Note: the PDK is modified. The flow below ran on ASAP7 with modified .lib files, in which the cells' delays, pin capacitances and power were randomly rescaled. The results are therefore not those of the original ASAP7. The other PDK files (.lef, .gds, wire RC) are unchanged.

**src/rtl/algo_1r1wor2w_req_sched_pkg.sv**
```systemverilog
// -----------------------------------------------------------------------------
// algo_sched_pkg
// Shared types and constants for the 1R1W-or-2W request scheduler.
//   clnt_id_t : client index (default BITCLNT = 2, i.e. 4 clients)
//   op_e      : kind of operation chosen for a pick slot
//   SLOT_RD   : memory slot that always carries the read
//   SLOT_WR2  : memory slot used by a write that shares the cycle
// -----------------------------------------------------------------------------
package algo_sched_pkg;

   localparam int unsigned BITCLNT = 2;

   typedef logic [BITCLNT-1:0] clnt_id_t;

   typedef enum logic [1:0] {
      OP_NONE = 2'd0,
      OP_RD   = 2'd1,
      OP_WR   = 2'd2
   } op_e;

   localparam int unsigned SLOT_RD  = 0;
   localparam int unsigned SLOT_WR2 = 1;

endpackage

```
**src/rtl/algo_1r1wor2w_req_sched_if.sv**
```systemverilog
// -----------------------------------------------------------------------------
// algo_1r1wor2w_req_sched_if
// Bundles the client request/response bus, the memory-side bus and the
// performance counters of the scheduler.
//   slave  : scheduler side (consumes client requests, drives memory ops)
//   master : environment side (clients + memory)
// Signals:
//   cl_vld/cl_rdy/cl_wr/cl_addr/cl_din : per-client request channel
//   rsp_vld/rsp_dout                    : one-hot read response, shared data
//   mem_ready/read/write/addr/din       : memory op issue
//   rd_vld/rd_dout                      : memory read return
//   sched_err                           : sticky tag-pipe disagreement
//   perf_rd_cnt/perf_wr_cnt/perf_stall_cnt : counters (0 when disabled)
// -----------------------------------------------------------------------------
interface algo_1r1wor2w_req_sched_if #(
   parameter int unsigned WIDTH   = 32,
   parameter int unsigned BITADDR = 13,
   parameter int unsigned NUMCLNT = 4
);
   logic [NUMCLNT-1:0]         cl_vld;
   logic [NUMCLNT-1:0]         cl_rdy;
   logic [NUMCLNT-1:0]         cl_wr;
   logic [NUMCLNT*BITADDR-1:0] cl_addr;
   logic [NUMCLNT*WIDTH-1:0]   cl_din;
   logic [NUMCLNT-1:0]         rsp_vld;
   logic [WIDTH-1:0]           rsp_dout;
   logic                       mem_ready;
   logic                       read;
   logic [1:0]                 write;
   logic [2*BITADDR-1:0]       addr;
   logic [2*WIDTH-1:0]         din;
   logic                       rd_vld;
   logic [WIDTH-1:0]           rd_dout;
   logic                       sched_err;
   logic [31:0]                perf_rd_cnt;
   logic [31:0]                perf_wr_cnt;
   logic [31:0]                perf_stall_cnt;

   modport slave (
      input  cl_vld, cl_wr, cl_addr, cl_din, mem_ready, rd_vld, rd_dout,
      output cl_rdy, rsp_vld, rsp_dout, read, write, addr, din, sched_err,
             perf_rd_cnt, perf_wr_cnt, perf_stall_cnt
   );

   modport master (
      output cl_vld, cl_wr, cl_addr, cl_din, mem_ready, rd_vld, rd_dout,
      input  cl_rdy, rsp_vld, rsp_dout, read, write, addr, din, sched_err,
             perf_rd_cnt, perf_wr_cnt, perf_stall_cnt
   );
endinterface

```
**src/rtl/algo_1r1wor2w_req_sched_rr_pick.sv**
```systemverilog
// -----------------------------------------------------------------------------
// algo_rr_pick
// Masked find-first: scans i_req starting at i_start, wrapping at N, and
// returns the first set index.
//   i_req   : candidate mask (already qualified by the caller)
//   i_start : scan start index
//   o_found : any candidate set
//   o_idx   : index of the first candidate in scan order
// -----------------------------------------------------------------------------
module algo_rr_pick #(
   parameter int unsigned N = 4,
   parameter int unsigned B = 2
) (
   input  logic [N-1:0] i_req,
   input  logic [B-1:0] i_start,
   output logic         o_found,
   output logic [B-1:0] o_idx
);

   always_comb begin
      int unsigned v_j;
      logic [B-1:0] v_jb;
      o_found = 1'b0;
      o_idx   = '0;
      v_j     = 0;
      v_jb    = '0;
      for (int unsigned k = 0; k < N; k++) begin
         v_j  = ({{(32-B){1'b0}}, i_start} + k) % N;
         v_jb = v_j[B-1:0];
         if (!o_found && i_req[v_jb]) begin
            o_found = 1'b1;
            o_idx   = v_jb;
         end
      end
   end

endmodule

```
**src/rtl/algo_1r1wor2w_req_sched.sv**
```systemverilog
// -----------------------------------------------------------------------------
// algo_1r1wor2w_req_sched
// Round-robin scheduler merging NUMCLNT client streams into at most two memory
// ops per cycle: 1 read + 1 write, or 2 writes (never 2 reads). Read data is
// routed back to the issuing client through a fixed-latency tag pipe.
// Ports:
//   clk  : clock
//   rst  : asynchronous reset, active high
//   bus  : algo_1r1wor2w_req_sched_if.slave (client, memory, perf signals)
// Optional feature: define ALGO_SCHED_PERF_EN to build the saturating
// perf_rd_cnt / perf_wr_cnt / perf_stall_cnt counters; otherwise they read 0.
// -----------------------------------------------------------------------------
module algo_1r1wor2w_req_sched
   import algo_sched_pkg::*;
#(
   parameter int unsigned WIDTH   = 32,
   parameter int unsigned BITADDR = 13,
   parameter int unsigned NUMCLNT = 4,
   parameter int unsigned BITCLNT = 2,
   parameter int unsigned RD_LAT  = 3
) (
   input logic                      clk,
   input logic                      rst,
   algo_1r1wor2w_req_sched_if.slave bus
);

   logic [BITADDR-1:0]           w_caddr [NUMCLNT];
   logic [WIDTH-1:0]             w_cdin  [NUMCLNT];
   logic [NUMCLNT-1:0]           w_elig;
   logic [NUMCLNT-1:0]           w_req1;
   logic [NUMCLNT-1:0]           w_req2;
   logic [NUMCLNT-1:0]           w_p1_oh;
   logic [NUMCLNT-1:0]           w_p2_oh;
   logic [NUMCLNT-1:0]           w_cl_rdy;
   logic                         w_p1_found;
   logic                         w_p2_found;
   logic [BITCLNT-1:0]           w_p1_idx;
   logic [BITCLNT-1:0]           w_p2_idx;
   logic [BITCLNT-1:0]           w_p1_next;
   logic [BITCLNT-1:0]           w_p2_next;
   op_e                          w_op1;
   op_e                          w_op2;

   logic                         w_read_n;
   logic [1:0]                   w_write_n;
   logic [BITADDR-1:0]           w_saddr [2];
   logic [WIDTH-1:0]             w_sdin  [2];
   logic [BITCLNT-1:0]           w_tag_in_id;

   logic [BITCLNT-1:0]           r_ptr;
   logic                         r_read;
   logic [1:0]                   r_write;
   logic [2*BITADDR-1:0]         r_addr;
   logic [2*WIDTH-1:0]           r_din;
   logic [RD_LAT:0]              r_tag_vld;
   logic [RD_LAT:0][BITCLNT-1:0] r_tag_id;
   logic                         r_sched_err;

   logic                         w_tag_out_vld;
   logic [BITCLNT-1:0]           w_tag_out_id;
   logic                         w_rsp_fire;

   // Per-client field extraction and pick2 eligibility relative to pick1.
   for (genvar g = 0; g < NUMCLNT; g++) begin : g_clnt
      assign w_caddr[g] = bus.cl_addr[g*BITADDR +: BITADDR];
      assign w_cdin[g]  = bus.cl_din[g*WIDTH +: WIDTH];
      assign w_elig[g]  = !((!bus.cl_wr[w_p1_idx] && !bus.cl_wr[g]) ||
                            (bus.cl_wr[w_p1_idx] && bus.cl_wr[g] &&
                             (w_caddr[g] == w_caddr[w_p1_idx])));
   end

   // No grants while memory is initialising or the block is held in reset.
   assign w_req1 = (bus.mem_ready && !rst) ? bus.cl_vld : '0;

   algo_rr_pick #(.N(NUMCLNT), .B(BITCLNT)) u_pick1 (
      .i_req   (w_req1),
      .i_start (r_ptr),
      .o_found (w_p1_found),
      .o_idx   (w_p1_idx)
   );

   // pick2 scans from just after pick1; pick1 itself is masked out so a
   // full wrap cannot select it again.
   assign w_p1_oh   = w_p1_found ? (NUMCLNT'(1) << w_p1_idx) : '0;
   assign w_p1_next = (w_p1_idx == BITCLNT'(NUMCLNT-1)) ? '0 : w_p1_idx + 1'b1;
   assign w_req2    = w_req1 & w_elig & ~w_p1_oh & {NUMCLNT{w_p1_found}};

   algo_rr_pick #(.N(NUMCLNT), .B(BITCLNT)) u_pick2 (
      .i_req   (w_req2),
      .i_start (w_p1_next),
      .o_found (w_p2_found),
      .o_idx   (w_p2_idx)
   );

   assign w_p2_oh   = w_p2_found ? (NUMCLNT'(1) << w_p2_idx) : '0;
   assign w_p2_next = (w_p2_idx == BITCLNT'(NUMCLNT-1)) ? '0 : w_p2_idx + 1'b1;
   assign w_cl_rdy  = w_p1_oh | w_p2_oh;

   assign w_op1 = !w_p1_found ? OP_NONE : (bus.cl_wr[w_p1_idx] ? OP_WR : OP_RD);
   assign w_op2 = !w_p2_found ? OP_NONE : (bus.cl_wr[w_p2_idx] ? OP_WR : OP_RD);

   // Slot mapping: a read always owns slot 0, a write sharing the cycle with
   // a read moves to slot 1, two writes keep rr order, a lone write uses slot 0.
   always_comb begin
      w_read_n    = 1'b0;
      w_write_n   = '0;
      w_saddr[0]  = '0;
      w_saddr[1]  = '0;
      w_sdin[0]   = '0;
      w_sdin[1]   = '0;
      w_tag_in_id = w_p1_idx;
      if (w_op1 == OP_RD) begin
         w_read_n         = 1'b1;
         w_saddr[SLOT_RD] = w_caddr[w_p1_idx];
         if (w_op2 == OP_WR) begin
            w_write_n[SLOT_WR2] = 1'b1;
            w_saddr[SLOT_WR2]   = w_caddr[w_p2_idx];
            w_sdin[SLOT_WR2]    = w_cdin[w_p2_idx];
         end
      end else if (w_op1 == OP_WR) begin
         if (w_op2 == OP_RD) begin
            w_read_n            = 1'b1;
            w_tag_in_id         = w_p2_idx;
            w_saddr[SLOT_RD]    = w_caddr[w_p2_idx];
            w_write_n[SLOT_WR2] = 1'b1;
            w_saddr[SLOT_WR2]   = w_caddr[w_p1_idx];
            w_sdin[SLOT_WR2]    = w_cdin[w_p1_idx];
         end else if (w_op2 == OP_WR) begin
            w_write_n  = 2'b11;
            w_saddr[0] = w_caddr[w_p1_idx];
            w_sdin[0]  = w_cdin[w_p1_idx];
            w_saddr[1] = w_caddr[w_p2_idx];
            w_sdin[1]  = w_cdin[w_p2_idx];
         end else begin
            w_write_n[0] = 1'b1;
            w_saddr[0]   = w_caddr[w_p1_idx];
            w_sdin[0]    = w_cdin[w_p1_idx];
         end
      end
   end

   always_ff @(posedge clk or posedge rst) begin
      if (rst) begin
         r_ptr   <= '0;
         r_read  <= 1'b0;
         r_write <= '0;
         r_addr  <= '0;
         r_din   <= '0;
      end else begin
         if (w_p1_found) begin
            r_ptr <= w_p2_found ? w_p2_next : w_p1_next;
         end
         r_read  <= w_read_n;
         r_write <= w_write_n;
         r_addr  <= {w_saddr[1], w_saddr[0]};
         r_din   <= {w_sdin[1], w_sdin[0]};
      end
   end

   // Stage 0 is loaded at acceptance, so the last of RD_LAT+1 stages lines up
   // with rd_vld returned RD_LAT cycles after the registered read issue.
   always_ff @(posedge clk or posedge rst) begin
      if (rst) begin
         r_tag_vld <= '0;
         r_tag_id  <= '0;
      end else begin
         r_tag_vld <= {r_tag_vld[RD_LAT-1:0], w_read_n};
         r_tag_id  <= {r_tag_id[RD_LAT-1:0], w_tag_in_id};
      end
   end

   assign w_tag_out_vld = r_tag_vld[RD_LAT];
   assign w_tag_out_id  = r_tag_id[RD_LAT];
   assign w_rsp_fire    = w_tag_out_vld && bus.rd_vld;

   always_ff @(posedge clk or posedge rst) begin
      if (rst) begin
         r_sched_err <= 1'b0;
      end else if (bus.rd_vld != w_tag_out_vld) begin
         r_sched_err <= 1'b1;
      end
   end

   assign bus.cl_rdy    = w_cl_rdy;
   assign bus.read      = r_read;
   assign bus.write     = r_write;
   assign bus.addr      = r_addr;
   assign bus.din       = r_din;
   assign bus.rsp_vld   = w_rsp_fire ? (NUMCLNT'(1) << w_tag_out_id) : '0;
   assign bus.rsp_dout  = w_rsp_fire ? bus.rd_dout : '0;
   assign bus.sched_err = r_sched_err;

`ifdef ALGO_SCHED_PERF_EN
   logic [31:0] r_perf_rd;
   logic [31:0] r_perf_wr;
   logic [31:0] r_perf_stall;
   logic [1:0]  w_wr_inc;

   assign w_wr_inc = {1'b0, r_write[0]} + {1'b0, r_write[1]};

   always_ff @(posedge clk or posedge rst) begin
      if (rst) begin
         r_perf_rd    <= '0;
         r_perf_wr    <= '0;
         r_perf_stall <= '0;
      end else begin
         if (r_read && (r_perf_rd != '1)) begin
            r_perf_rd <= r_perf_rd + 32'd1;
         end
         if (r_perf_wr > (32'hFFFF_FFFF - 32'(w_wr_inc))) begin
            r_perf_wr <= '1;
         end else begin
            r_perf_wr <= r_perf_wr + 32'(w_wr_inc);
         end
         if ((|bus.cl_vld) && !(|w_cl_rdy) && (r_perf_stall != '1)) begin
            r_perf_stall <= r_perf_stall + 32'd1;
         end
      end
   end

   assign bus.perf_rd_cnt    = r_perf_rd;
   assign bus.perf_wr_cnt    = r_perf_wr;
   assign bus.perf_stall_cnt = r_perf_stall;
`else
   assign bus.perf_rd_cnt    = '0;
   assign bus.perf_wr_cnt    = '0;
   assign bus.perf_stall_cnt = '0;
`endif

endmodule

```
**src/flat_wrapper.sv**
```systemverilog
// flat-port wrapper written by rule: the top's interface ports become plain ports
module algo_1r1wor2w_req_sched_flat import algo_sched_pkg::*;
#(
   parameter int unsigned WIDTH   = 32,
   parameter int unsigned BITADDR = 13,
   parameter int unsigned NUMCLNT = 4,
   parameter int unsigned BITCLNT = 2,
   parameter int unsigned RD_LAT  = 3
)
  (clk, rst, bus_cl_vld, bus_cl_wr, bus_cl_addr, bus_cl_din, bus_mem_ready, bus_rd_vld, bus_rd_dout, bus_cl_rdy, bus_rsp_vld, bus_rsp_dout, bus_read, bus_write, bus_addr, bus_din, bus_sched_err, bus_perf_rd_cnt, bus_perf_wr_cnt, bus_perf_stall_cnt);
  algo_1r1wor2w_req_sched_if #(.WIDTH(WIDTH), .BITADDR(BITADDR), .NUMCLNT(NUMCLNT)) bus_i ();
  input logic clk;
  input logic rst;
  input wire logic [$bits(bus_i.cl_vld)-1:0] bus_cl_vld;
  input wire logic [$bits(bus_i.cl_wr)-1:0] bus_cl_wr;
  input wire logic [$bits(bus_i.cl_addr)-1:0] bus_cl_addr;
  input wire logic [$bits(bus_i.cl_din)-1:0] bus_cl_din;
  input wire logic [$bits(bus_i.mem_ready)-1:0] bus_mem_ready;
  input wire logic [$bits(bus_i.rd_vld)-1:0] bus_rd_vld;
  input wire logic [$bits(bus_i.rd_dout)-1:0] bus_rd_dout;
  output wire logic [$bits(bus_i.cl_rdy)-1:0] bus_cl_rdy;
  output wire logic [$bits(bus_i.rsp_vld)-1:0] bus_rsp_vld;
  output wire logic [$bits(bus_i.rsp_dout)-1:0] bus_rsp_dout;
  output wire logic [$bits(bus_i.read)-1:0] bus_read;
  output wire logic [$bits(bus_i.write)-1:0] bus_write;
  output wire logic [$bits(bus_i.addr)-1:0] bus_addr;
  output wire logic [$bits(bus_i.din)-1:0] bus_din;
  output wire logic [$bits(bus_i.sched_err)-1:0] bus_sched_err;
  output wire logic [$bits(bus_i.perf_rd_cnt)-1:0] bus_perf_rd_cnt;
  output wire logic [$bits(bus_i.perf_wr_cnt)-1:0] bus_perf_wr_cnt;
  output wire logic [$bits(bus_i.perf_stall_cnt)-1:0] bus_perf_stall_cnt;
  assign bus_i.cl_vld = bus_cl_vld;
  assign bus_i.cl_wr = bus_cl_wr;
  assign bus_i.cl_addr = bus_cl_addr;
  assign bus_i.cl_din = bus_cl_din;
  assign bus_i.mem_ready = bus_mem_ready;
  assign bus_i.rd_vld = bus_rd_vld;
  assign bus_i.rd_dout = bus_rd_dout;
  assign bus_cl_rdy = bus_i.cl_rdy;
  assign bus_rsp_vld = bus_i.rsp_vld;
  assign bus_rsp_dout = bus_i.rsp_dout;
  assign bus_read = bus_i.read;
  assign bus_write = bus_i.write;
  assign bus_addr = bus_i.addr;
  assign bus_din = bus_i.din;
  assign bus_sched_err = bus_i.sched_err;
  assign bus_perf_rd_cnt = bus_i.perf_rd_cnt;
  assign bus_perf_wr_cnt = bus_i.perf_wr_cnt;
  assign bus_perf_stall_cnt = bus_i.perf_stall_cnt;
  algo_1r1wor2w_req_sched #(.WIDTH(WIDTH), .BITADDR(BITADDR), .NUMCLNT(NUMCLNT), .BITCLNT(BITCLNT), .RD_LAT(RD_LAT)) u_core (.clk(clk), .rst(rst), .bus(bus_i));
endmodule
```
**config.mk**
```make
export PLATFORM = asap7
export DESIGN_NAME = algo_1r1wor2w_req_sched_flat
export DESIGN_NICKNAME = d
export VERILOG_FILES = /design/src/rtl/algo_1r1wor2w_req_sched_pkg.sv /design/src/rtl/algo_1r1wor2w_req_sched_if.sv /design/src/rtl/algo_1r1wor2w_req_sched_rr_pick.sv /design/src/rtl/algo_1r1wor2w_req_sched.sv /design/src/flat_wrapper.sv
export SDC_FILE = /design/constraint.sdc
export NUM_CORES = 1
export LEC_CHECK = 0
export BC_NLDM_LIB_FILES = /design/modified/asap7sc7p5t_AO_RVT_FF_nldm_211120.lib /design/modified/asap7sc7p5t_INVBUF_RVT_FF_nldm_220122.lib /design/modified/asap7sc7p5t_OA_RVT_FF_nldm_211120.lib /design/modified/asap7sc7p5t_SIMPLE_RVT_FF_nldm_211120.lib /design/modified/asap7sc7p5t_SEQ_RVT_FF_nldm_220123.lib
export BUFFER_PORTS_ARGS = -buffer_cell BUFx2_ASAP7_75t_R
export CAP_MARGIN = 10
export CELL_PAD_IN_SITES_DETAIL_PLACEMENT = 1
export CELL_PAD_IN_SITES_GLOBAL_PLACEMENT = 1
export CORE_ASPECT_RATIO = 0.75
export CORE_MARGIN = 1.5
export CORE_UTILIZATION = 30
export CORNER = BC
export CTS_CLUSTER_SIZE = 40
export DETAILED_ROUTE_END_ITERATION = 12
export PLACE_DENSITY_LB_ADDON = 0.1
export SLEW_MARGIN = 20
export SYNTH_ARGS = -nofsm -noshare
export SYNTH_HDL_FRONTEND = slang
export SYNTH_HIERARCHICAL = 1
export SYNTH_MINIMUM_KEEP_SIZE = 0
export SYNTH_SLANG_ARGS = --single-unit
```
**constraint.sdc**
```tcl
# times in ps, capacitances in fF
create_clock -name clk -period 690 [get_ports clk]
set_clock_uncertainty 10 [all_clocks]
set_input_delay 69 -clock clk [delete_from_list [all_inputs] [get_ports clk]]
set_output_delay 69 -clock clk [all_outputs]
set_load 2 [all_outputs]
```
**asap7_excerpts/config.mk**
```make
# From asap7/config.mk (excerpt)
# A value set with ?= is a default, which the design's own settings replace.
export DONT_USE_CELLS          = *x1p*_ASAP7* *xp*_ASAP7*
export DONT_USE_CELLS          += SDF* ICG*
export MIN_ROUTING_LAYER       ?= M2
export MIN_CLK_ROUTING_LAYER   ?= M4
export MAX_ROUTING_LAYER       ?= M7
```
**asap7_excerpts/tech.lef**
```lef
# From asap7/lef/asap7_tech_1x_201209.lef (excerpt)
LAYER M2
  TYPE ROUTING ;
  DIRECTION HORIZONTAL ;
  WIDTH 0.018 ;
  PITCH 0.045 0.036 ;
END M2
LAYER M3
  TYPE ROUTING ;
  DIRECTION VERTICAL ;
  PITCH 0.036 ;
  WIDTH 0.018 ;
END M3
LAYER M4
  TYPE ROUTING ;
  DIRECTION HORIZONTAL ;
  PITCH 0.048 ;
  WIDTH 0.024 ;
END M4
LAYER M5
  TYPE ROUTING ;
  DIRECTION VERTICAL ;
  PITCH 0.048 ;
  WIDTH 0.024 ;
END M5
LAYER M6
  TYPE ROUTING ;
  DIRECTION HORIZONTAL ;
  PITCH 0.064 ;
  WIDTH 0.032 ;
END M6
LAYER M7
  TYPE ROUTING ;
  DIRECTION VERTICAL ;
  PITCH 0.064 ;
  WIDTH 0.032 ;
  TYPE ROUTING ;
  DIRECTION VERTICAL ;
END M7
# From asap7/lef/asap7sc7p5t_28_R_1x_220121a.lef (excerpt)
SITE asap7sc7p5t
  CLASS CORE ;
  SIZE 0.054 BY 0.270 ;
END asap7sc7p5t
```
**asap7_excerpts/setRC.tcl**
```tcl
# From asap7/setRC.tcl (excerpt)
# Resistance in kohm and capacitance in fF, per um of wire. Final timing uses extracted values instead.
set_layer_rc -layer M2 -resistance 4.62311E-02 -capacitance 1.84542E-01
set_layer_rc -layer M3 -resistance 3.63251E-02 -capacitance 1.53955E-01
set_layer_rc -layer M4 -resistance 2.03083E-02 -capacitance 1.89434E-01
set_layer_rc -layer M5 -resistance 1.93005E-02 -capacitance 1.71593E-01
set_layer_rc -layer M6 -resistance 1.18619E-02 -capacitance 1.76146E-01
set_layer_rc -layer M7 -resistance 1.25311E-02 -capacitance 1.47030E-01
set_wire_rc -signal -resistance 3.23151E-02 -capacitance 1.73323E-01
set_wire_rc -clock -resistance 5.13971E-02 -capacitance 1.44549E-01
```
**asap7_excerpts/modified/cells.lib**
```liberty
/* modified .lib (not the original values) */
/* Excerpt of the modified library that the flow read. It holds, for a selection of cell families,
   the type with the most instances after synthesis of the first run. Some cells of the worst setup
   path after layout of the first run are included. Some of that path's arcs have their delay table,
   with only the index points near the path's slews and loads. Where several tables fit an arc's
   edges, the slowest sets its delay; tables that set no delay on this path are left out. Further
   tables are examples, with their first few index points only. All files have the units and
   conditions of the first. Everything else is left out. */
/* /design/modified/asap7sc7p5t_AO_RVT_FF_nldm_211120.lib (modified) */
library (asap7sc7p5t_AO_RVT_FF_nldm_211120) {
  delay_model : table_lookup;
  capacitive_load_unit (1,ff);
  leakage_power_unit : "1pW";
  time_unit : "1ps";
  voltage_unit : "1V";
  nom_voltage : 0.77;
  lu_table_template (delay_template_7x7_x1) {
    variable_1 : input_net_transition;
    variable_2 : total_output_net_capacitance;
  }
  cell (AO21x1_ASAP7_75t_R) {
    area : 0.08748;
    leakage_power () {
      value : 43.468;
    }
    pin (Y) {
      direction : output;
      function : "(A1 * A2) + (B)";
    }
    pin (A1) {
      direction : input;
      capacitance : 0.669609;
    }
    pin (A2) {
      direction : input;
      capacitance : 0.684907;
    }
    pin (B) {
      direction : input;
      capacitance : 0.68522;
    }
  }
  cell (AOI21x1_ASAP7_75t_R) {
    area : 0.11664;
    pin (Y) {
      direction : output;
      function : "(!A1 * !B) + (!A2 * !B)";
      timing () {
        related_pin : "B";
        timing_sense : negative_unate;
        timing_type : combinational;
        when : "(A1 * !A2)";
        cell_rise (delay_template_7x7_x1) {
          index_1 ("5, 10");
          index_2 ("1.44, 2.88, 5.76");
          values ( \
            "11.7432, 16.404, 25.5059", \
            "13.5936, 18.2266, 27.3732" \
          );
        }
      }
    }
    pin (A1) {
      direction : input;
      capacitance : 1.33897;
    }
    pin (A2) {
      direction : input;
      capacitance : 1.17695;
    }
    pin (B) {
      direction : input;
      capacitance : 1.34095;
    }
  }
}
/* /design/modified/asap7sc7p5t_INVBUF_RVT_FF_nldm_220122.lib (modified) */
library (asap7sc7p5t_INVBUF_RVT_FF_nldm_211120) {
  lu_table_template (delay_template_7x7_x1) {
    variable_1 : input_net_transition;
    variable_2 : total_output_net_capacitance;
  }
  power_lut_template (power_template_7x7_x1) {
    variable_1 : input_transition_time;
    variable_2 : total_output_net_capacitance;
  }
  cell (BUFx2_ASAP7_75t_R) {
    area : 0.0729;
    leakage_power () {
      value : 57.4059;
    }
    pin (Y) {
      direction : output;
      function : "A";
      internal_power () {
        related_pin : "A";
        rise_power (power_template_7x7_x1) {
          index_1 ("5, 10");
          index_2 ("1.44, 2.88");
          values ( \
            "0.281634, 0.294486", \
            "0.273204, 0.284395" \
          );
        }
      }
    }
    pin (A) {
      direction : input;
      capacitance : 0.623205;
    }
  }
  cell (BUFx3_ASAP7_75t_R) {
    area : 0.08748;
    pin (Y) {
      direction : output;
      function : "A";
      timing () {
        related_pin : "A";
        timing_sense : positive_unate;
        timing_type : combinational;
        cell_fall (delay_template_7x7_x1) {
          index_1 ("20, 40, 80");
          index_2 ("46.08, 92.16");
          values ( \
            "51.3877, 86.0249", \
            "56.2181, 90.8178", \
            "63.0011, 97.4831" \
          );
        }
      }
    }
    pin (A) {
      direction : input;
      capacitance : 0.748994;
    }
  }
  cell (INVx1_ASAP7_75t_R) {
    area : 0.04374;
    leakage_power () {
      value : 20.222;
    }
    pin (Y) {
      direction : output;
      function : "!A";
    }
    pin (A) {
      direction : input;
      capacitance : 0.704227;
    }
  }
  cell (INVx2_ASAP7_75t_R) {
    area : 0.05832;
    pin (Y) {
      direction : output;
      function : "!A";
      timing () {
        related_pin : "A";
        timing_sense : negative_unate;
        timing_type : combinational;
        cell_rise (delay_template_7x7_x1) {
          index_1 ("5, 10");
          index_2 ("5.76, 11.52, 23.04");
          values ( \
            "7.27845, 12.4309, 22.7665", \
            "8.38467, 13.5755, 23.8832" \
          );
        }
      }
    }
    pin (A) {
      direction : input;
      capacitance : 1.36006;
    }
  }
}
/* /design/modified/asap7sc7p5t_OA_RVT_FF_nldm_211120.lib (modified) */
library (asap7sc7p5t_OA_RVT_FF_nldm_211120) {
  lu_table_template (delay_template_7x7_x1) {
    variable_1 : input_net_transition;
    variable_2 : total_output_net_capacitance;
  }
  cell (OA211x2_ASAP7_75t_R) {
    area : 0.11664;
    leakage_power () {
      value : 86.7973;
    }
    pin (Y) {
      direction : output;
      function : "(A1 * B * C) + (A2 * B * C)";
    }
    pin (A1) {
      direction : input;
      capacitance : 0.503284;
    }
    pin (A2) {
      direction : input;
      capacitance : 0.53049;
    }
    pin (B) {
      direction : input;
      capacitance : 0.406426;
    }
    pin (C) {
      direction : input;
      capacitance : 0.415953;
    }
  }
  cell (OAI22x1_ASAP7_75t_R) {
    area : 0.1458;
    pin (Y) {
      direction : output;
      function : "(!A1 * !A2) + (!B1 * !B2)";
      timing () {
        related_pin : "A2";
        timing_sense : negative_unate;
        timing_type : combinational;
        when : "(!A1 * B1 * !B2)";
        cell_fall (delay_template_7x7_x1) {
          index_1 ("20, 40, 80");
          index_2 ("0.72, 1.44, 2.88, 5.76");
          values ( \
            "7.37179, 8.75735, 11.2306, 15.44", \
            "9.13635, 10.9767, 14.2223, 19.433", \
            "11.2703, 13.7185, 17.9404, 24.8461" \
          );
        }
      }
    }
    pin (A1) {
      direction : input;
      capacitance : 1.11381;
    }
    pin (A2) {
      direction : input;
      capacitance : 1.24173;
    }
    pin (B1) {
      direction : input;
      capacitance : 1.02708;
    }
    pin (B2) {
      direction : input;
      capacitance : 1.16181;
    }
  }
}
/* /design/modified/asap7sc7p5t_SIMPLE_RVT_FF_nldm_211120.lib (modified) */
library (asap7sc7p5t_SIMPLE_RVT_FF_nldm_250407) {
  lu_table_template (delay_template_7x7) {
    variable_1 : input_net_transition;
    variable_2 : total_output_net_capacitance;
  }
  power_lut_template (power_template_7x7) {
    variable_1 : input_transition_time;
    variable_2 : total_output_net_capacitance;
  }
  cell (AND2x2_ASAP7_75t_R) {
    area : 0.08748;
    cell_leakage_power : 39.2975;
    leakage_power () {
      value : 39.2975;
    }
    pin (Y) {
      direction : output;
      function : "(A * B)";
      internal_power () {
        related_pin : "B";
        rise_power (power_template_7x7) {
          index_1 ("5, 10");
          index_2 ("1.44, 2.88, 5.76");
          values ( \
            "0.571699, 0.59079, 0.609166", \
            "0.563055, 0.579742, 0.599977" \
          );
        }
      }
    }
    pin (A) {
      direction : input;
      capacitance : 0.475043;
    }
    pin (B) {
      direction : input;
      capacitance : 0.484689;
    }
  }
  cell (AND3x1_ASAP7_75t_R) {
    area : 0.08748;
    pin (Y) {
      direction : output;
      function : "(A * B * C)";
      timing () {
        related_pin : "B";
        timing_sense : positive_unate;
        timing_type : combinational;
        cell_rise (delay_template_7x7) {
          index_1 ("20, 40, 80");
          index_2 ("2.88, 5.76, 11.52");
          values ( \
            "19.4567, 25.296, 36.4472", \
            "21.5538, 27.5191, 38.7068", \
            "24.5082, 30.4822, 41.7607" \
          );
        }
      }
    }
    pin (A) {
      direction : input;
      capacitance : 0.54879;
    }
    pin (B) {
      direction : input;
      capacitance : 0.514455;
    }
    pin (C) {
      direction : input;
      capacitance : 0.54215;
    }
  }
  cell (NAND2x1_ASAP7_75t_R) {
    area : 0.08748;
    cell_leakage_power : 54.0369;
    leakage_power () {
      value : 54.0369;
    }
    pin (Y) {
      direction : output;
      function : "(!A) + (!B)";
      timing () {
        related_pin : "A";
        timing_sense : negative_unate;
        timing_type : combinational;
        cell_rise (delay_template_7x7) {
          index_1 ("80, 160");
          index_2 ("0.72, 1.44, 2.88");
          values ( \
            "23.3059, 27.4672, 34.6668", \
            "32.8832, 38.4059, 47.8844" \
          );
        }
      }
    }
    pin (A) {
      direction : input;
      capacitance : 0.917133;
    }
    pin (B) {
      direction : input;
      capacitance : 0.918467;
    }
  }
  cell (NOR2x1_ASAP7_75t_R) {
    area : 0.08748;
    cell_leakage_power : 16.5142;
    leakage_power () {
      value : 16.5142;
    }
    pin (Y) {
      direction : output;
      function : "(!A * !B)";
      timing () {
        related_pin : "A";
        timing_sense : negative_unate;
        timing_type : combinational;
        cell_rise (delay_template_7x7) {
          index_1 ("5, 10, 20");
          index_2 ("0.72, 1.44, 2.88");
          values ( \
            "4.94239, 6.31843, 9.00979", \
            "5.83015, 7.25011, 9.95494", \
            "6.97387, 8.66686, 11.6724" \
          );
        }
      }
    }
    pin (A) {
      direction : input;
      capacitance : 0.91513;
    }
    pin (B) {
      direction : input;
      capacitance : 0.92752;
    }
  }
  cell (OR2x2_ASAP7_75t_R) {
    area : 0.08748;
    cell_leakage_power : 41.6516;
    leakage_power () {
      value : 41.6516;
    }
    pin (Y) {
      direction : output;
      function : "(A) + (B)";
    }
    pin (A) {
      direction : input;
      capacitance : 0.591343;
    }
    pin (B) {
      direction : input;
      capacitance : 0.589203;
    }
  }
  cell (OR4x1_ASAP7_75t_R) {
    area : 0.10206;
    pin (Y) {
      direction : output;
      function : "(A) + (B) + (C) + (D)";
      timing () {
        related_pin : "A";
        timing_sense : positive_unate;
        timing_type : combinational;
        cell_rise (delay_template_7x7) {
          index_1 ("10, 20");
          index_2 ("0.72, 1.44");
          values ( \
            "7.8253, 9.24072", \
            "9.17388, 10.6175" \
          );
        }
      }
    }
    pin (A) {
      direction : input;
      capacitance : 0.676638;
    }
    pin (B) {
      direction : input;
      capacitance : 0.632054;
    }
    pin (C) {
      direction : input;
      capacitance : 0.630704;
    }
    pin (D) {
      direction : input;
      capacitance : 0.649356;
    }
  }
  cell (TIEHIx1_ASAP7_75t_R) {
    area : 0.04374;
    cell_leakage_power : 0.467017;
    leakage_power () {
      value : 0.467017;
    }
    pin (H) {
      direction : output;
      function : "1";
    }
  }
  cell (XNOR2x2_ASAP7_75t_R) {
    area : 0.16038;
    cell_leakage_power : 95.7063;
    leakage_power () {
      value : 95.7063;
    }
    pin (Y) {
      direction : output;
      function : "(A * B) + (!A * !B)";
      timing () {
        related_pin : "A";
        timing_sense : non_unate;
        timing_type : combinational;
        cell_rise (delay_template_7x7) {
          index_1 ("5, 10");
          index_2 ("1.44, 2.88, 5.76");
          values ( \
            "21.15, 23.4628, 27.615", \
            "22.3285, 24.6468, 28.7948" \
          );
        }
      }
    }
    pin (A) {
      direction : input;
      capacitance : 0.81168;
    }
    pin (B) {
      direction : input;
      capacitance : 0.760755;
    }
  }
}
/* /design/modified/asap7sc7p5t_SEQ_RVT_FF_nldm_220123.lib (modified) */
library (asap7sc7p5t_SEQ_RVT_FF_nldm_220123) {
  lu_table_template (delay_template_7x7) {
    variable_1 : input_net_transition;
    variable_2 : total_output_net_capacitance;
  }
  power_lut_template (passive_power_template_7x1) {
    variable_1 : input_transition_time;
  }
  cell (DFFASRHQNx1_ASAP7_75t_R) {
    area : 0.37908;
    leakage_power () {
      value : 87.7087;
    }
    pin (QN) {
      direction : output;
      function : "IQN";
      timing () {
        related_pin : "CLK";
        timing_sense : non_unate;
        timing_type : rising_edge;
        cell_rise (delay_template_7x7) {
          index_1 ("5, 10");
          index_2 ("0.72, 1.44, 2.88");
          values ( \
            "29.5551, 32.3806, 37.0443", \
            "30.7672, 33.6008, 38.2667" \
          );
        }
      }
    }
    pin (CLK) {
      direction : input;
      capacitance : 0.523278;
      internal_power () {
        when : "(!D * !RESETN * !SETN * !QN)";
        rise_power (passive_power_template_7x1) {
          index_1 ("5, 10");
          values ( \
            "0.431505, 0.425261" \
          );
        }
      }
    }
    pin (D) {
      direction : input;
      capacitance : 0.648366;
    }
    pin (RESETN) {
      direction : input;
      capacitance : 0.835025;
    }
    pin (SETN) {
      direction : input;
      capacitance : 1.21104;
    }
    ff (IQN,IQNN) {
      clear : "!SETN";
      clocked_on : "CLK";
      next_state : "!D";
      preset : "!RESETN";
    }
  }
}
```
The following results are with the modified .lib, not the original.
# == Yosys cells after proc, flatten, opt, wreduce, memory -nomap -nowiden ==
# Cells that the tools add are included.
# totals
reg_bits,108
elab_cells,174
# classes
bitwise,7
eq_ne,11
n_reduce_logical,40
shifts,3
order_cmp,12
n_mux,82
add_sub_neg,8
# op_table
operator,n
$mux W32,10
$bmux W32 S2,2
$mux W26,3
$mux W13,5
$mux W64,1
$bmux W13 S2,2
$eq A13 B13 Y1,4
$mux W2,19
$lt A2 B3 Y1 const B,10
$mux W1,26
$bmux W1 S2,10
$logic_and A1 B1 Y1,20
$logic_not A1 Y1,16
$mux W4,4
$and A4 B4 Y4,3
$shl A1 B2 Y4 const A,3
$add A2 B1 Y2 const B,4
$add A2 B2 Y2 const B,4
$eq A2 B2 Y1 const B,4
$ge A3 B3 Y1 const B,2
$not A2 Y3,2
$eq A2 B1 Y1 const B,2
$logic_or A1 B1 Y1,4
$not A4 Y4,1
2 further kinds,2

# == Depth between registers and ports, before layout ==
# Gate-level depths: netlist of the first run.
# depth
depth_word,47
ltp_mapped,27
depth_no_buf,22

# == Hierarchy ==
# The synthesis of the first run kept the hierarchy.
# by_module_without_submodules
module,area_each_um2,cells_per_inst,instances
algo_1r1wor2w_req_sched,150.218,1353,1
algo_rr_pick,1.268,14,2

# == Worst setup path after synthesis of the first run ==
# No wires, ideal clock.
# synth_timing
path_type,in2out
startpoint,input rst
endpoint,output bus_cl_rdy[1]
path_slack_ps,-21.0
path_stages,21
n_path_buf,8
t_arrival_ps,632.0
required_ps,611.0
path_cell_list,INVx1 AND3x1 OAI21x1 AO32x1 AOI21x1 BUFx2 BUFx2 BUFx2 BUFx3 NOR3x1 OR5x1 OR4x1 OA21x2 OAI21x1 AO32x1 AOI21x1 BUFx3 BUFx2 BUFx2 BUFx2 AO32x1
# synth_between
elab_chain_cells,41
elab_cells_between_ends,93
classes_between,4 x add/sub; 5 x eq/ne; 2 x shift; 41 x mux; 6 x bitwise; 35 x reduce/logical
# synth_lines
element,line,source
from (decl),flat_wrapper.sv:13,input logic rst;
$logic_not A1 Y1 (*),algo_1r1wor2w_req_sched.sv:73,assign w_req1 = (bus.mem_ready && !rst) ? bus.cl_vld : '0;
$logic_and A1 B1 Y1 (*),algo_1r1wor2w_req_sched.sv:73,
$mux W4 (*),algo_1r1wor2w_req_sched.sv:73,
net u_core.w_req1[3],algo_1r1wor2w_req_sched.sv:30,logic [NUMCLNT-1:0] w_req1;
$bmux W1 S2,algo_1r1wor2w_req_sched_rr_pick.sv:30,if (!o_found && i_req[v_jb]) begin
$mux W1 (not written as such),algo_1r1wor2w_req_sched_rr_pick.sv:30,
$mux W1,algo_1r1wor2w_req_sched_rr_pick.sv:30,
$logic_not A1 Y1,algo_1r1wor2w_req_sched_rr_pick.sv:30,
(+8 left out),--,
net u_core.w_p1_idx[0],algo_1r1wor2w_req_sched.sv:37,logic [BITCLNT-1:0] w_p1_idx;
(+11 left out),--,
net u_core.w_req2[3],algo_1r1wor2w_req_sched.sv:31,logic [NUMCLNT-1:0] w_req2;
(+8 left out),--,
$mux W1,algo_1r1wor2w_req_sched_rr_pick.sv:30,
$logic_not A1 Y1,algo_1r1wor2w_req_sched_rr_pick.sv:30,
$logic_and A1 B1 Y1,algo_1r1wor2w_req_sched_rr_pick.sv:30,
$mux W2 (*),algo_1r1wor2w_req_sched_rr_pick.sv:30,
net u_core.w_p2_idx[0],algo_1r1wor2w_req_sched.sv:38,logic [BITCLNT-1:0] w_p2_idx;
$shl A1 B2 Y4 (*),algo_1r1wor2w_req_sched.sv:95,assign w_p2_oh = w_p2_found ? (NUMCLNT'(1) << w_p2_idx) : '0;
$mux W4 (*),algo_1r1wor2w_req_sched.sv:95,
$or A4 B4 Y4 (*),algo_1r1wor2w_req_sched.sv:97,assign w_cl_rdy = w_p1_oh | w_p2_oh;
to (decl),flat_wrapper.sv:21,output wire logic [$bits(bus_i.cl_rdy)-1:0] bus_cl_rdy;
# Mark *: on every way through the listed nets, which the timed path passes. The rest lies on a longest branch. The select of a mux whose other input is x is not followed.

# == Worst setup path in the final report of the first run ==
# layout_timing
startpoint,input rst
endpoint,output bus_cl_rdy[3]
# Same word-level chain as after synthesis.

# == Use of the excerpt's cells after synthesis of the first run ==
# synth_cell_usage
lib_cell,n,total_area_um2
INVx1,218,9.535
BUFx2,180,13.122
AND2x2,167,14.609
AO21x1,142,12.422
DFFASRHQNx1,107,40.562
OR2x2,75,6.561
OA211x2,73,8.515
NAND2x1,70,6.124
AND3x1,47,4.112
XNOR2x2,34,5.453
NOR2x1,29,2.537
AOI21x1,21,2.449
OR4x1,8,0.816
BUFx3,6,0.525
INVx2,3,0.175
OAI22x1,2,0.292
TIEHIx1,1,0.044
other types (20),198,24.903
all cells,1381,152.755

# == Worst setup path after layout of the first run, arc by arc ==
# Loads are pin plus wire capacitance. Wire resistance can move a delay away from a plain table lookup.
# layout_launch
path_type,in2out
port_arrival_ps,69.0
# layout_arcs
lib_cell,pins,edge_in_out,input_wire_delay_ps,input_slew_ps,load_fF,cell_delay_ps
BUFx2,A -> Y,fall -> fall,0.1,0.2,1.40,11.4
INVx2,A -> Y,fall -> rise,0.1,6.7,17.46,16.3
AND3x1,B -> Y,rise -> rise,4.7,41.6,3.58,23.0
INVx2,A -> Y,rise -> fall,0.4,19.5,2.38,5.9
OAI21x1,A2 -> Y,fall -> rise,0.2,7.5,0.66,5.7
AO32x1,B1 -> Y,rise -> rise,0.1,10.1,1.54,26.5
AOI21x1,B -> Y,rise -> fall,0.2,18.2,2.23,14.4
BUFx6f,A -> Y,fall -> fall,0.1,21.2,76.68,33.8
OA211x2,C -> Y,fall -> fall,24.1,103.9,1.49,40.0
AOI21x1,B -> Y,fall -> rise,0.1,9.8,5.30,25.3
AO222x2,A2 -> Y,rise -> rise,0.4,59.6,1.47,35.5
OR4x1,A -> Y,rise -> rise,0.2,13.4,0.97,8.7
OA31x2,A1 -> Y,rise -> rise,0.1,5.9,2.94,17.1
INVx2,A -> Y,rise -> fall,0.3,10.2,2.52,4.8
OAI21x1,A2 -> Y,fall -> rise,0.2,6.1,0.67,5.5
AO32x1,B1 -> Y,rise -> rise,0.0,8.5,1.54,26.0
AOI21x1,B -> Y,rise -> fall,0.1,18.2,7.49,26.2
BUFx3,A -> Y,fall -> fall,0.5,48.3,47.06,37.0
NAND2x1,A -> Y,fall -> rise,29.3,124.5,1.94,36.4
OAI22x1,A2 -> Y,rise -> fall,0.2,39.1,1.52,11.0
BUFx2,A -> Y,fall -> fall,0.3,16.7,2.36,17.9
# layout_path_end
t_arrival_ps,559.3
required_ps,611.0
path_slack_ps,51.7

The following results are with the modified .lib, not the original.
==> flow_summary_export.csv, run 1 <==
group,metric,value,unit
clocking,root_buffer,"BUFx8",
timing,final-setup-viol-count,0,
hold_path,hold_class,"flop to flop",
timing,rsz0062_at_grt,"no",
logic_synthesis,synth_comb_area_leader,"compound AO/OA/AOI/OAI gates",
critical_path,worstSetupEndpointType,"output pin",
floorplan,rows,71,
final_layout,area_delta_synth_final,20.4,%
timing,hold_slack,11.9,ps
logic_synthesis,synthAdderAreaFrac,0,%
routing,wl_m3,2410,um
logic_synthesis,ys_types,37,
run_status,outcome,"complete, no violations",
logic_synthesis,synth_seq_cells,107,
logic_synthesis,avgSynthCellArea,0.111,sq um
routing,wl,5530,um
routing,viasPerCell,6.91,
critical_path,crit_end,"bus_cl_rdy[3]",
critical_path,rr_endpoint,"u_core/bus.addr[4]",
timing,setup_ws,51.7,ps
routing,drtIter0Drc,207,
placed_design,place_congestion,0.562,
timing,finalCriticalPeriod,638,ps
routing,drcViolationCount,0,
clocking,insertion_delay,46,ps
clocking,post-cts-setup-buffers,0,
final_layout,drive_gt1_share,47.6,%
power_and_ir_drop,powerDensity,4680,nW/um^2
critical_path,critPathLaunch,"rst",
critical_path,worstPathCellList,"BUFx2 > INVx2 > AND3x1 > INVx2 > OAI21x1 > AO32x1 > AOI21x1 > BUFx6f > OA211x2 > AOI21x1 > AO222x2 > OR4x1 > OA31x2 > INVx2 > OAI21x1 > AO32x1 > AOI21x1 > BUFx3 > NAND2x1 > OAI22x1 > BUFx2",
final_layout,final-seq-area,40.6,sq um
logic_synthesis,synth-simple-area-share,24.3,%
critical_path,critPathKind,"primary input to output pin",
critical_path,ff2ff_path_depth,23,
logic_synthesis,yosys_warnings,35,
global_route,grt_usage,9.88,%
floorplan,ios,454,
floorplan,start_util,30.6,%
floorplan,die_w,29.1,um
global_route,overflow,0,
timing,report.final.slew_viol_count,0,
critical_path,r2r_start,"u_core/r_ptr[0]",
floorplan,core,499,sq um
power_and_ir_drop,ir_worst_vdd,0.00147,V
routing,m2Wirelength,2220,um
critical_path,r2r_slack,135,ps
clocking,cts.repair.resized,0,
timing,period_share,92.5,%
clocking,clk_transition_reported_paths,16,ps
placed_design,hpwl,4280,um
final_layout,n_antenna_cell,0,
logic_synthesis,synth_compound_area_share,26.9,%
timing,fin_tns_setup,0,ps
critical_path,startpoint_type,"primary input",
clocking,tritoncts,"done",
final_layout,fin_util,36.9,%
global_route,grt_pass1_wl,7890,um
logic_synthesis,synthXorXnorAreaFrac,6.61,%
routing,via_count,13600,
timing,slew_headroom,44.8,%
timing,hold_viol,0,
clocking,cts_hold_buffers,0,
floorplan,die_area,655,sq um
routing,dr_wl_m4,540,um
final_layout,final_nets,2005,
placed_design,io_buffer_count,357,
final_layout,layout_common_cells,"BUFx2 (358), INVx1 (217), AND2x2 (167)",
routing,wl_per_cell,2.81,um
final_layout,multi_input_area,88.3,sq um
global_route,grt_pass1_vias,12800,
global_route,grt_max_degree,83,
logic_synthesis,yosysSeqAreaShare,26.6,%
critical_path,path_max_fanout,82,
floorplan,die_y,22.5,um
clocking,cts_max_level,3,
critical_path,cp_data_arrival_time,559,ps
logic_synthesis,syn_inst,1381,
routing,firstDrtPassIters,4,
power_and_ir_drop,p_leak,61.2,nW
timing,worst_slew_pin_slew,177,ps
run,cap_violations,0,
placed_design,dp_slack,25.6,ps
clocking,clockBufferDepth,2,
final_layout,fillers,3383,
clocking,cts-buffers-inserted,9,
routing,ant_nets,0,
critical_path,crit_required,611,ps
final_layout,layout_commonest_cell,"BUFx2",
logic_synthesis,synth_area,153,sq um
clocking,clock_sinks,107,
timing,clock.fmax,1.57,GHz
critical_path,cpMaxStageDelayCell,"OA211x2",
critical_path,max_stage_delay,40,ps
-- area by class of cell --
cell class,instances,share of cell area (%)
Inverter,221,5.29
Multi-Input combinational cell,862,48.0
Tie cell,203,4.83
Tap cell,178,2.82
Clock buffer,10,0.896
Timing Repair Buffer,377,15.4
Clock inverter,6,0.690
Sequential cell,107,22.1
-- sequential cells by signal, summed over array words and instances, names as in the netlist --
| name | count |
|---|---|
| u_core/r_tag_id | 6 |
| u_core/w_tag_out_id | 2 |
| u_core/r_ptr | 2 |
| u_core/bus.din | 64 |
| u_core/bus.sched_err | 1 |
| u_core/bus.addr | 26 |
| u_core/r_tag_vld | 4 |
| u_core/bus.write | 2 |
-- cells in the mapped netlist --
cell type / count / share of area [%]
INVx1: 218 / 6.2
TIEHIx1: 1 / 0.029
BUFx3: 6 / 0.34
AO21x2: 1 / 0.067
BUFx6f: 3 / 0.29
AND2x2: 167 / 9.6
NOR3x1: 3 / 0.31
OR3x1: 10 / 0.57
AND4x1: 2 / 0.13
OR5x1: 4 / 0.31
OR2x2: 75 / 4.3
AO22x1: 2 / 0.17
INVx2: 3 / 0.11
AO21x1: 142 / 8.1
AO22x2: 10 / 0.95
AO32x1: 55 / 4.2
TIELOx1: 1 / 0.029
OA31x2: 4 / 0.57
XOR2x2: 29 / 3.0
AOI211x1: 1 / 0.11
NOR2x2: 1 / 0.095
AO221x1: 3 / 0.29
AOI21x1: 21 / 1.6
AO222x2: 2 / 0.23
OR4x2: 2 / 0.15
OR4x1: 8 / 0.53
NOR2x1: 29 / 1.7
OAI22x1: 2 / 0.19
DFFASRHQNx1: 107 / 27
BUFx2: 180 / 8.6
OA21x2: 52 / 3.5
XNOR2x2: 34 / 3.6
AND3x1: 47 / 2.7
AO211x2: 4 / 0.61
OA211x2: 73 / 5.6
OAI21x1: 9 / 0.69
NAND2x1: 70 / 4.0
-- worst max-delay path: cells and delay by family --
| kind | cells | cell delay (ps) |
|---|---|---|
| compound gates | 11 | 233 |
| buf+inv | 7 | 127 |
| simple gates | 3 | 68 |
-- metal layers --
metal,part of all wire [%],track usage [%],vias up
M2,40,22.4,7396
M3,44,18.3,847
M5,6.5,3.63,0
M7,0,0,-
M4,9.8,4.19,306
M1,-,-,5026
M6,0,0,0
-- cells by family (layout without fill, tap and decap cells) --
logic type,Yosys count,in the layout
buffers and inverters,410,614
other,2,203
and+or+nand+nor,418,418
xor gates and xnor gates,63,63
DFF,107,107
AOI/OAI and AO/OA,381,381
-- how the worst min path moves through the flow --
| stage | cells past startpoint | from | slack [ps] | to |
|---|---|---|---|---|
| finish | 1 | u_core/r_tag_id[5] | 12 | u_core/w_tag_out_id[1] |
| global route | 1 | u_core/r_tag_id[5] | 12 | u_core/w_tag_out_id[1] |
| CTS | 1 | u_core/r_tag_id[5] | 12 | u_core/w_tag_out_id[1] |
| detailed placement | 1 | u_core/r_tag_id[2] | 14 | u_core/r_tag_id[4] |
| global placement | 1 | u_core/r_tag_vld[1] | 14 | u_core/r_tag_vld[2] |
| floorplan | 1 | u_core/r_tag_id[0] | 14 | u_core/r_tag_id[2] |
-- where the power goes --
part           switching, mW  internal (mW)
clock                 0.0986         0.0903
combinational          0.188          0.257
sequential           0.00607          0.222
total                  0.293          0.569
-- metrics by stage --
step	cell area, sq um	std cells	power, mW
after floorplan	162	1582	0.591
after global placement	181	1947	0.676
after detailed placement	181	1947	0.678
after CTS	184	1963	0.867
after global routing	184	1964	0.893
final	184	1964	0.862
No activity file was read; power rests on OpenSTA's default activity.
==> run 2, diff against run 1 <==
==> constraint.sdc (replaced) <==
# times in ps, capacitances in fF
create_clock -name clk -period 690 [get_ports clk]
set_clock_uncertainty 10 [all_clocks]
set_input_delay 69 -clock clk [delete_from_list [all_inputs] [get_ports clk]]
set_output_delay 69 -clock clk [all_outputs]
set_load 1 [all_outputs]
The following results are with the modified .lib, not the original.
==> run 2 against run 1 <==
Against the previous run: cell area about the same; combinational power decreased by 3%; die area unchanged; register-to-register slack worse by 33 ps; sequential share of layout area about the same; global-route usage about the same; first-iteration DRC count rose by 20%; power is 0.14% lower; sequential power is essentially flat.
==> flow_summary_export.csv, run 2 (synthesis gave the netlist of run 1 again) <==
group,metric,value,unit
critical_path,crit_family,"compound AO/OA/AOI/OAI gates",
final_layout,layout_common_cells,"BUFx2 (357), INVx1 (217), AND2x2 (167)",
final_layout,n_antenna_cell,0,
routing,m2Wirelength,2270,um
global_route,grt_usage,9.86,%
timing,rsz0062_at_grt,"no",
critical_path,cpMaxStageDelayCell,"BUFx3",
routing,wl,5520,um
floorplan,die_w,29.1,um
clocking,tritoncts,"done",
final_layout,finalNonFillerCells,1961,
routing,dr_wl_m4,536,um
critical_path,cp_data_arrival_time,551,ps
critical_path,r2r_slack,102,ps
clocking,clk_transition_reported_paths,18,ps
critical_path,crit_buf_inv,6,
timing,final-setup-viol-count,0,
placed_design,dp_slack,64.1,ps
critical_path,startpoint_type,"primary input",
clocking,cts_hold_buffers,0,
final_layout,largest_reg_flops,64,
clocking,clockBufferDepth,2,
power_and_ir_drop,clock_power_share,23.3,%
critical_path,critPathKind,"primary input to output pin",
power_and_ir_drop,pwr-share-seq,26.4,%
timing,setup_ws,59.8,ps
clocking,cts-buffers-inserted,9,
placed_design,place_congestion,0.578,
clocking,cts_max_level,3,
timing,slew_headroom,37.6,%
timing,report.final.slew_viol_count,0,
final_layout,final_nets,2002,
placed_design,place_area,180,sq um
hold_path,hold_class,"flop to flop",
routing,drcViolationCount,0,
routing,firstDrtPassIters,4,
power_and_ir_drop,internal_power,0.572,mW
final_layout,final_area,184,sq um
floorplan,rows,71,
placed_design,hpwl,4260,um
clocking,post-cts-setup-buffers,0,
clocking,clock_sinks,107,
global_route,overflow,0,
global_route,grt_pass1_wl,7940,um
critical_path,crit_required,611,ps
clocking,insertion_delay,45,ps
timing,clock.fmax,1.59,GHz
timing,finalCriticalPeriod,630,ps
critical_path,path_max_fanout,56,
timing,fin_tns_setup,0,ps
global_route,grt_pass1_vias,12800,
floorplan,core,499,sq um
critical_path,max_stage_delay,43,ps
final_layout,layout_commonest_cell,"BUFx2",
floorplan,start_util,30.6,%
timing,period_share,91.3,%
power_and_ir_drop,switching_share,33.5,%
routing,drtIter0Drc,248,
power_and_ir_drop,powerDensity,4670,nW/um^2
power_and_ir_drop,ir_worst_vdd,0.00170,V
timing,worst_slew_pin_slew,200,ps
routing,ant_nets,0,
critical_path,worstPathCellList,"BUFx2 > INVx2 > AND3x1 > OR3x1 > OA211x2 > AOI21x1 > BUFx6f > BUFx3 > OA211x2 > OR5x1 > AO21x1 > OR4x1 > OA21x2 > OAI21x1 > AO32x1 > AOI21x1 > BUFx6f > NAND2x1 > OAI22x1 > BUFx2",
power_and_ir_drop,comb_power_share,50.3,%
critical_path,worstSetupEndpointType,"output pin",
routing,viasPerCell,6.88,
run,cap_violations,0,
routing,wl_m3,2360,um
global_route,grt_max_degree,148,
power_and_ir_drop,p_sw,0.288,mW
floorplan,die_area,655,sq um
placed_design,io_buffer_count,357,
clocking,root_buffer,"BUFx8",
run_status,outcome,"complete, no violations",
final_layout,area_delta_synth_final,20.5,%
clocking,cts.repair.resized,0,
routing,via_count,13500,
placed_design,dp_cells,1943,
power_and_ir_drop,p_leak,61.3,nW
timing,hold_viol,0,
floorplan,die_y,22.5,um
floorplan,ios,454,
routing,wl_per_cell,2.81,um
final_layout,drive_gt1_share,47.6,%
run 2: through the flow:
step                hold WS (ps)  power (mW)  utilization [%]
floorplan                   13.7       0.579                -
global placement            13.7       0.663             36.1
detailed placement          14.0       0.664             36.1
CTS                         11.6       0.863             36.8
global route                12.2       0.890             36.9
finish                      11.7       0.861             36.9
run 2: path summary, 6_finish.rpt:
path,from,endpoint,depth (start not counted)
min in group asynchronous,rst,u_core/bus.din[15],2
max in group asynchronous,rst,u_core/bus.din[2],3
setup / recovery,rst,bus_cl_rdy[3],20
setup reg to reg,u_core/r_ptr[1],u_core/bus.din[57],20
hold / removal,u_core/r_tag_id[3],u_core/r_tag_id[5],1
hold reg to reg,u_core/r_tag_id[3],u_core/r_tag_id[5],1
run 2: power by group through the flow:
stage               sequential, mW  combinational (mW)  clock (mW)
floorplan                    0.232               0.347           0
global placement             0.233               0.429           0
detailed placement           0.233               0.430           0
CTS                          0.228               0.431       0.204
global route                 0.228               0.451       0.211
finish                       0.228               0.432       0.201
run 2: cell type report:
class,count,area [sq um]
sequential,107,40.6
fill,3376,315
clock buffer,9,1.57
tap,178,5.19
inverter,221,9.72
timing repair buffer,374,28.3
clock inverter,7,1.53
multi-input combinational,862,88.3
tie,203,8.88
run 2: layer usage:
metal  vias to the layer above  GRT usage (%)  part of all wire (%)
M6                           0              0                     0
M2                        7290           22.9                    41
M1                        5020              -                     -
M3                         870           17.8                    43
M4                         307           4.13                   9.7
M7                           -              0                     0
M5                           0           3.65                   6.4
run 2: worst reg2reg max path, stage by stage (launching register included):
cell         delay [ps]
DFFASRHQNx1          32
INVx1                15
OR3x1                11
OA211x2              14
AOI21x1              12
BUFx6f               21
BUFx3                69
OA211x2              44
OR5x1                22
AO21x1               20
OR4x1                18
OA21x2               16
OAI21x1               5
AO32x1               26
AOI21x1              22
BUFx6f               27
BUFx16f              81
AND2x2               63
AO21x1               19
OR2x2                11
AO32x1               29
==> run 3, diff against run 2 <==
--- a/config.mk
+++ b/config.mk
@@ -16,6 +16,7 @@
 export CORNER = BC
 export CTS_CLUSTER_SIZE = 40
 export DETAILED_ROUTE_END_ITERATION = 12
+export MAX_ROUTING_LAYER = M5
 export PLACE_DENSITY_LB_ADDON = 0.1
 export SLEW_MARGIN = 20
 export SYNTH_ARGS = -nofsm -noshare
The following results are with the modified .lib, not the original.
==> run 3 against run 2 <==
Against the previous run: global-route usage is 3.0 points higher; combinational power about the same; cell count is the same; sequential cell count stayed put; largest power group unchanged.
==> flow_summary_export.csv, run 3 (synthesis gave the netlist of run 1 again) <==
group,metric,value,unit
power_and_ir_drop,design_power_total,0.852,mW
global_route,overflow,0,
floorplan,die_y,22.5,um
final_layout,finalNonFillerCells,1961,
placed_design,io_buffer_count,357,
final_layout,drive_gt1_share,47.6,%
clocking,root_buffer,"BUFx8",
clocking,cts_max_level,3,
final_layout,layout_common_cells,"BUFx2 (358), INVx1 (217), AND2x2 (167)",
critical_path,rr_endpoint,"u_core/bus.din[33]",
final_layout,n_antenna_cell,0,
routing,drtIter0Drc,286,
global_route,grt-busiest-layer,"M2",
routing,wl_per_cell,2.86,um
routing,wl,5600,um
hold_path,hold_class,"flop to flop",
clocking,cts_hold_buffers,0,
critical_path,r2r_start,"u_core/r_ptr[0]",
critical_path,worstSetupEndpointType,"output pin",
run_status,outcome,"complete, no violations",
timing,report.final.slew_viol_count,0,
critical_path,r2r_slack,116,ps
floorplan,die_w,29.1,um
routing,viasPerCell,6.90,
floorplan,core,499,sq um
global_route,grt_usage,12.9,%
routing,ant_nets,0,
placed_design,dp_cells,1945,
floorplan,ios,454,
routing,firstDrtPassIters,4,
timing,rsz0062_at_grt,"no",
routing,via_count,13500,
clocking,clk_transition_reported_paths,16,ps
floorplan,rows,71,
power_and_ir_drop,ir_worst_vdd,0.00192,V
global_route,grt_pass1_wl,7950,um
critical_path,crit_required,611,ps
global_route,grt_use_m4,3.45,%
clocking,insertion_delay,44,ps
global_route,grt_pass1_vias,12800,
hold_path,whs_endpoint,"u_core/w_tag_out_id[0]",
timing,worst_slew_pin_slew,233,ps
final_layout,largest_reg_flops,64,
timing,final-setup-viol-count,0,
placed_design,hpwl,4350,um
clocking,cts.repair.resized,0,
final_layout,fin_util,36.7,%
power_and_ir_drop,p_leak,60.8,nW
hold_path,holdPathStages,1,
timing,clock.fmax,1.57,GHz
final_layout,final_nets,2002,
critical_path,startpoint_type,"primary input",
global_route,grt_max_degree,147,
final_layout,layout_commonest_cell,"BUFx2",
timing,fin_tns_setup,0,ps
critical_path,cp_data_arrival_time,558,ps
run,cap_violations,0,
final_layout,area_delta_synth_final,19.9,%
critical_path,path_max_fanout,146,
global_route,grt_util_m2,23.3,%
clocking,clockBufferDepth,2,
global_route,grtUsagem3,18.0,%
placed_design,place_congestion,0.622,
power_and_ir_drop,powerDensity,4650,nW/um^2
timing,finalCriticalPeriod,637,ps
clocking,cts-buffers-inserted,9,
clocking,tritoncts,"done",
clocking,post-cts-setup-buffers,0,
floorplan,die_area,655,sq um
floorplan,start_util,30.6,%
routing,drcViolationCount,0,
timing,hold_viol,0,
critical_path,critPathKind,"primary input to output pin",
timing,period_share,92.3,%
timing,slew_headroom,27.1,%
hold_path,min_from,"u_core/r_tag_id[4]",
critical_path,ff2ff_path_depth,21,
clocking,clock_sinks,107,
-- run 3: cell types whose count changed in the layout (fill, tap and decap cells not counted), sizes merged --
cell     previous run  this run
BUF               383       385
CKINVDC             3         1
-- run 3: critical path, cell delays in order --
cell and delay, ps:
BUFx2 11, INVx2 10, AND3x1 23, INVx2 6
OAI21x1 6, AO32x1 26, AOI21x1 14, BUFx6f 25
OA211x2 52, OR5x1 22, AO21x1 19, OR4x1 18
OA21x2 15, OAI21x1 4, AO32x1 26, AOI21x1 24
BUFx6f 42, NAND2x1 37, OAI22x1 11, BUFx2 16
-- run 3: power by group --
part | leakage [nW] | switching, mW | total, mW | internal (mW)
clock network | 1.30 | 0.0943 | 0.189 | 0.0951
registers | 5.11 | 0.00624 | 0.228 | 0.222
logic | 54.4 | 0.177 | 0.435 | 0.258
-- run 3: final cells by class --
type,instances,area (sq um)
clock buffer,11,1.82
inverter,221,9.72
multi-input combinational,862,88.3
tie,203,8.88
timing repair buffer,374,27.9
sequential,107,40.6
fill,3389,316
clock inverter,5,0.744
tap,178,5.19
-- run 3: worst max path at each step --
| stage | startpoint | end | slack, ps | depth (start not counted) |
|---|---|---|---|---|
| 2_1_floorplan | rst | bus_cl_rdy[1] | 71 | 21 |
| 3_3_place_gp | rst | bus_cl_rdy[3] | 76 | 21 |
| 3_5_place_dp | rst | bus_cl_rdy[3] | 70 | 21 |
| 4_1_cts | rst | bus_cl_rdy[3] | 72 | 21 |
| 5_1_grt | rst | bus_cl_rdy[3] | 40 | 20 |
| 6_report | rst | bus_cl_rdy[3] | 53 | 20 |
-- run 3: stage by stage --
step | hold WS (ps) | cell area [sq um] | worst slack [ps]
global placement | 13.7 | 181 | 76.3
finish | 10.9 | 183 | 52.9
global route | 11.3 | 183 | 40.4
floorplan | 13.7 | 162 | 71.0
detailed placement | 14.0 | 181 | 70.3
CTS | 10.7 | 183 | 71.6
-- run 3: layer usage --
metal,routed length (um),up-vias
M7,0,-
M6,0,0
M5,405,0
M4,480,305
M3,2370,879
M2,2340,7330
M1,-,5020
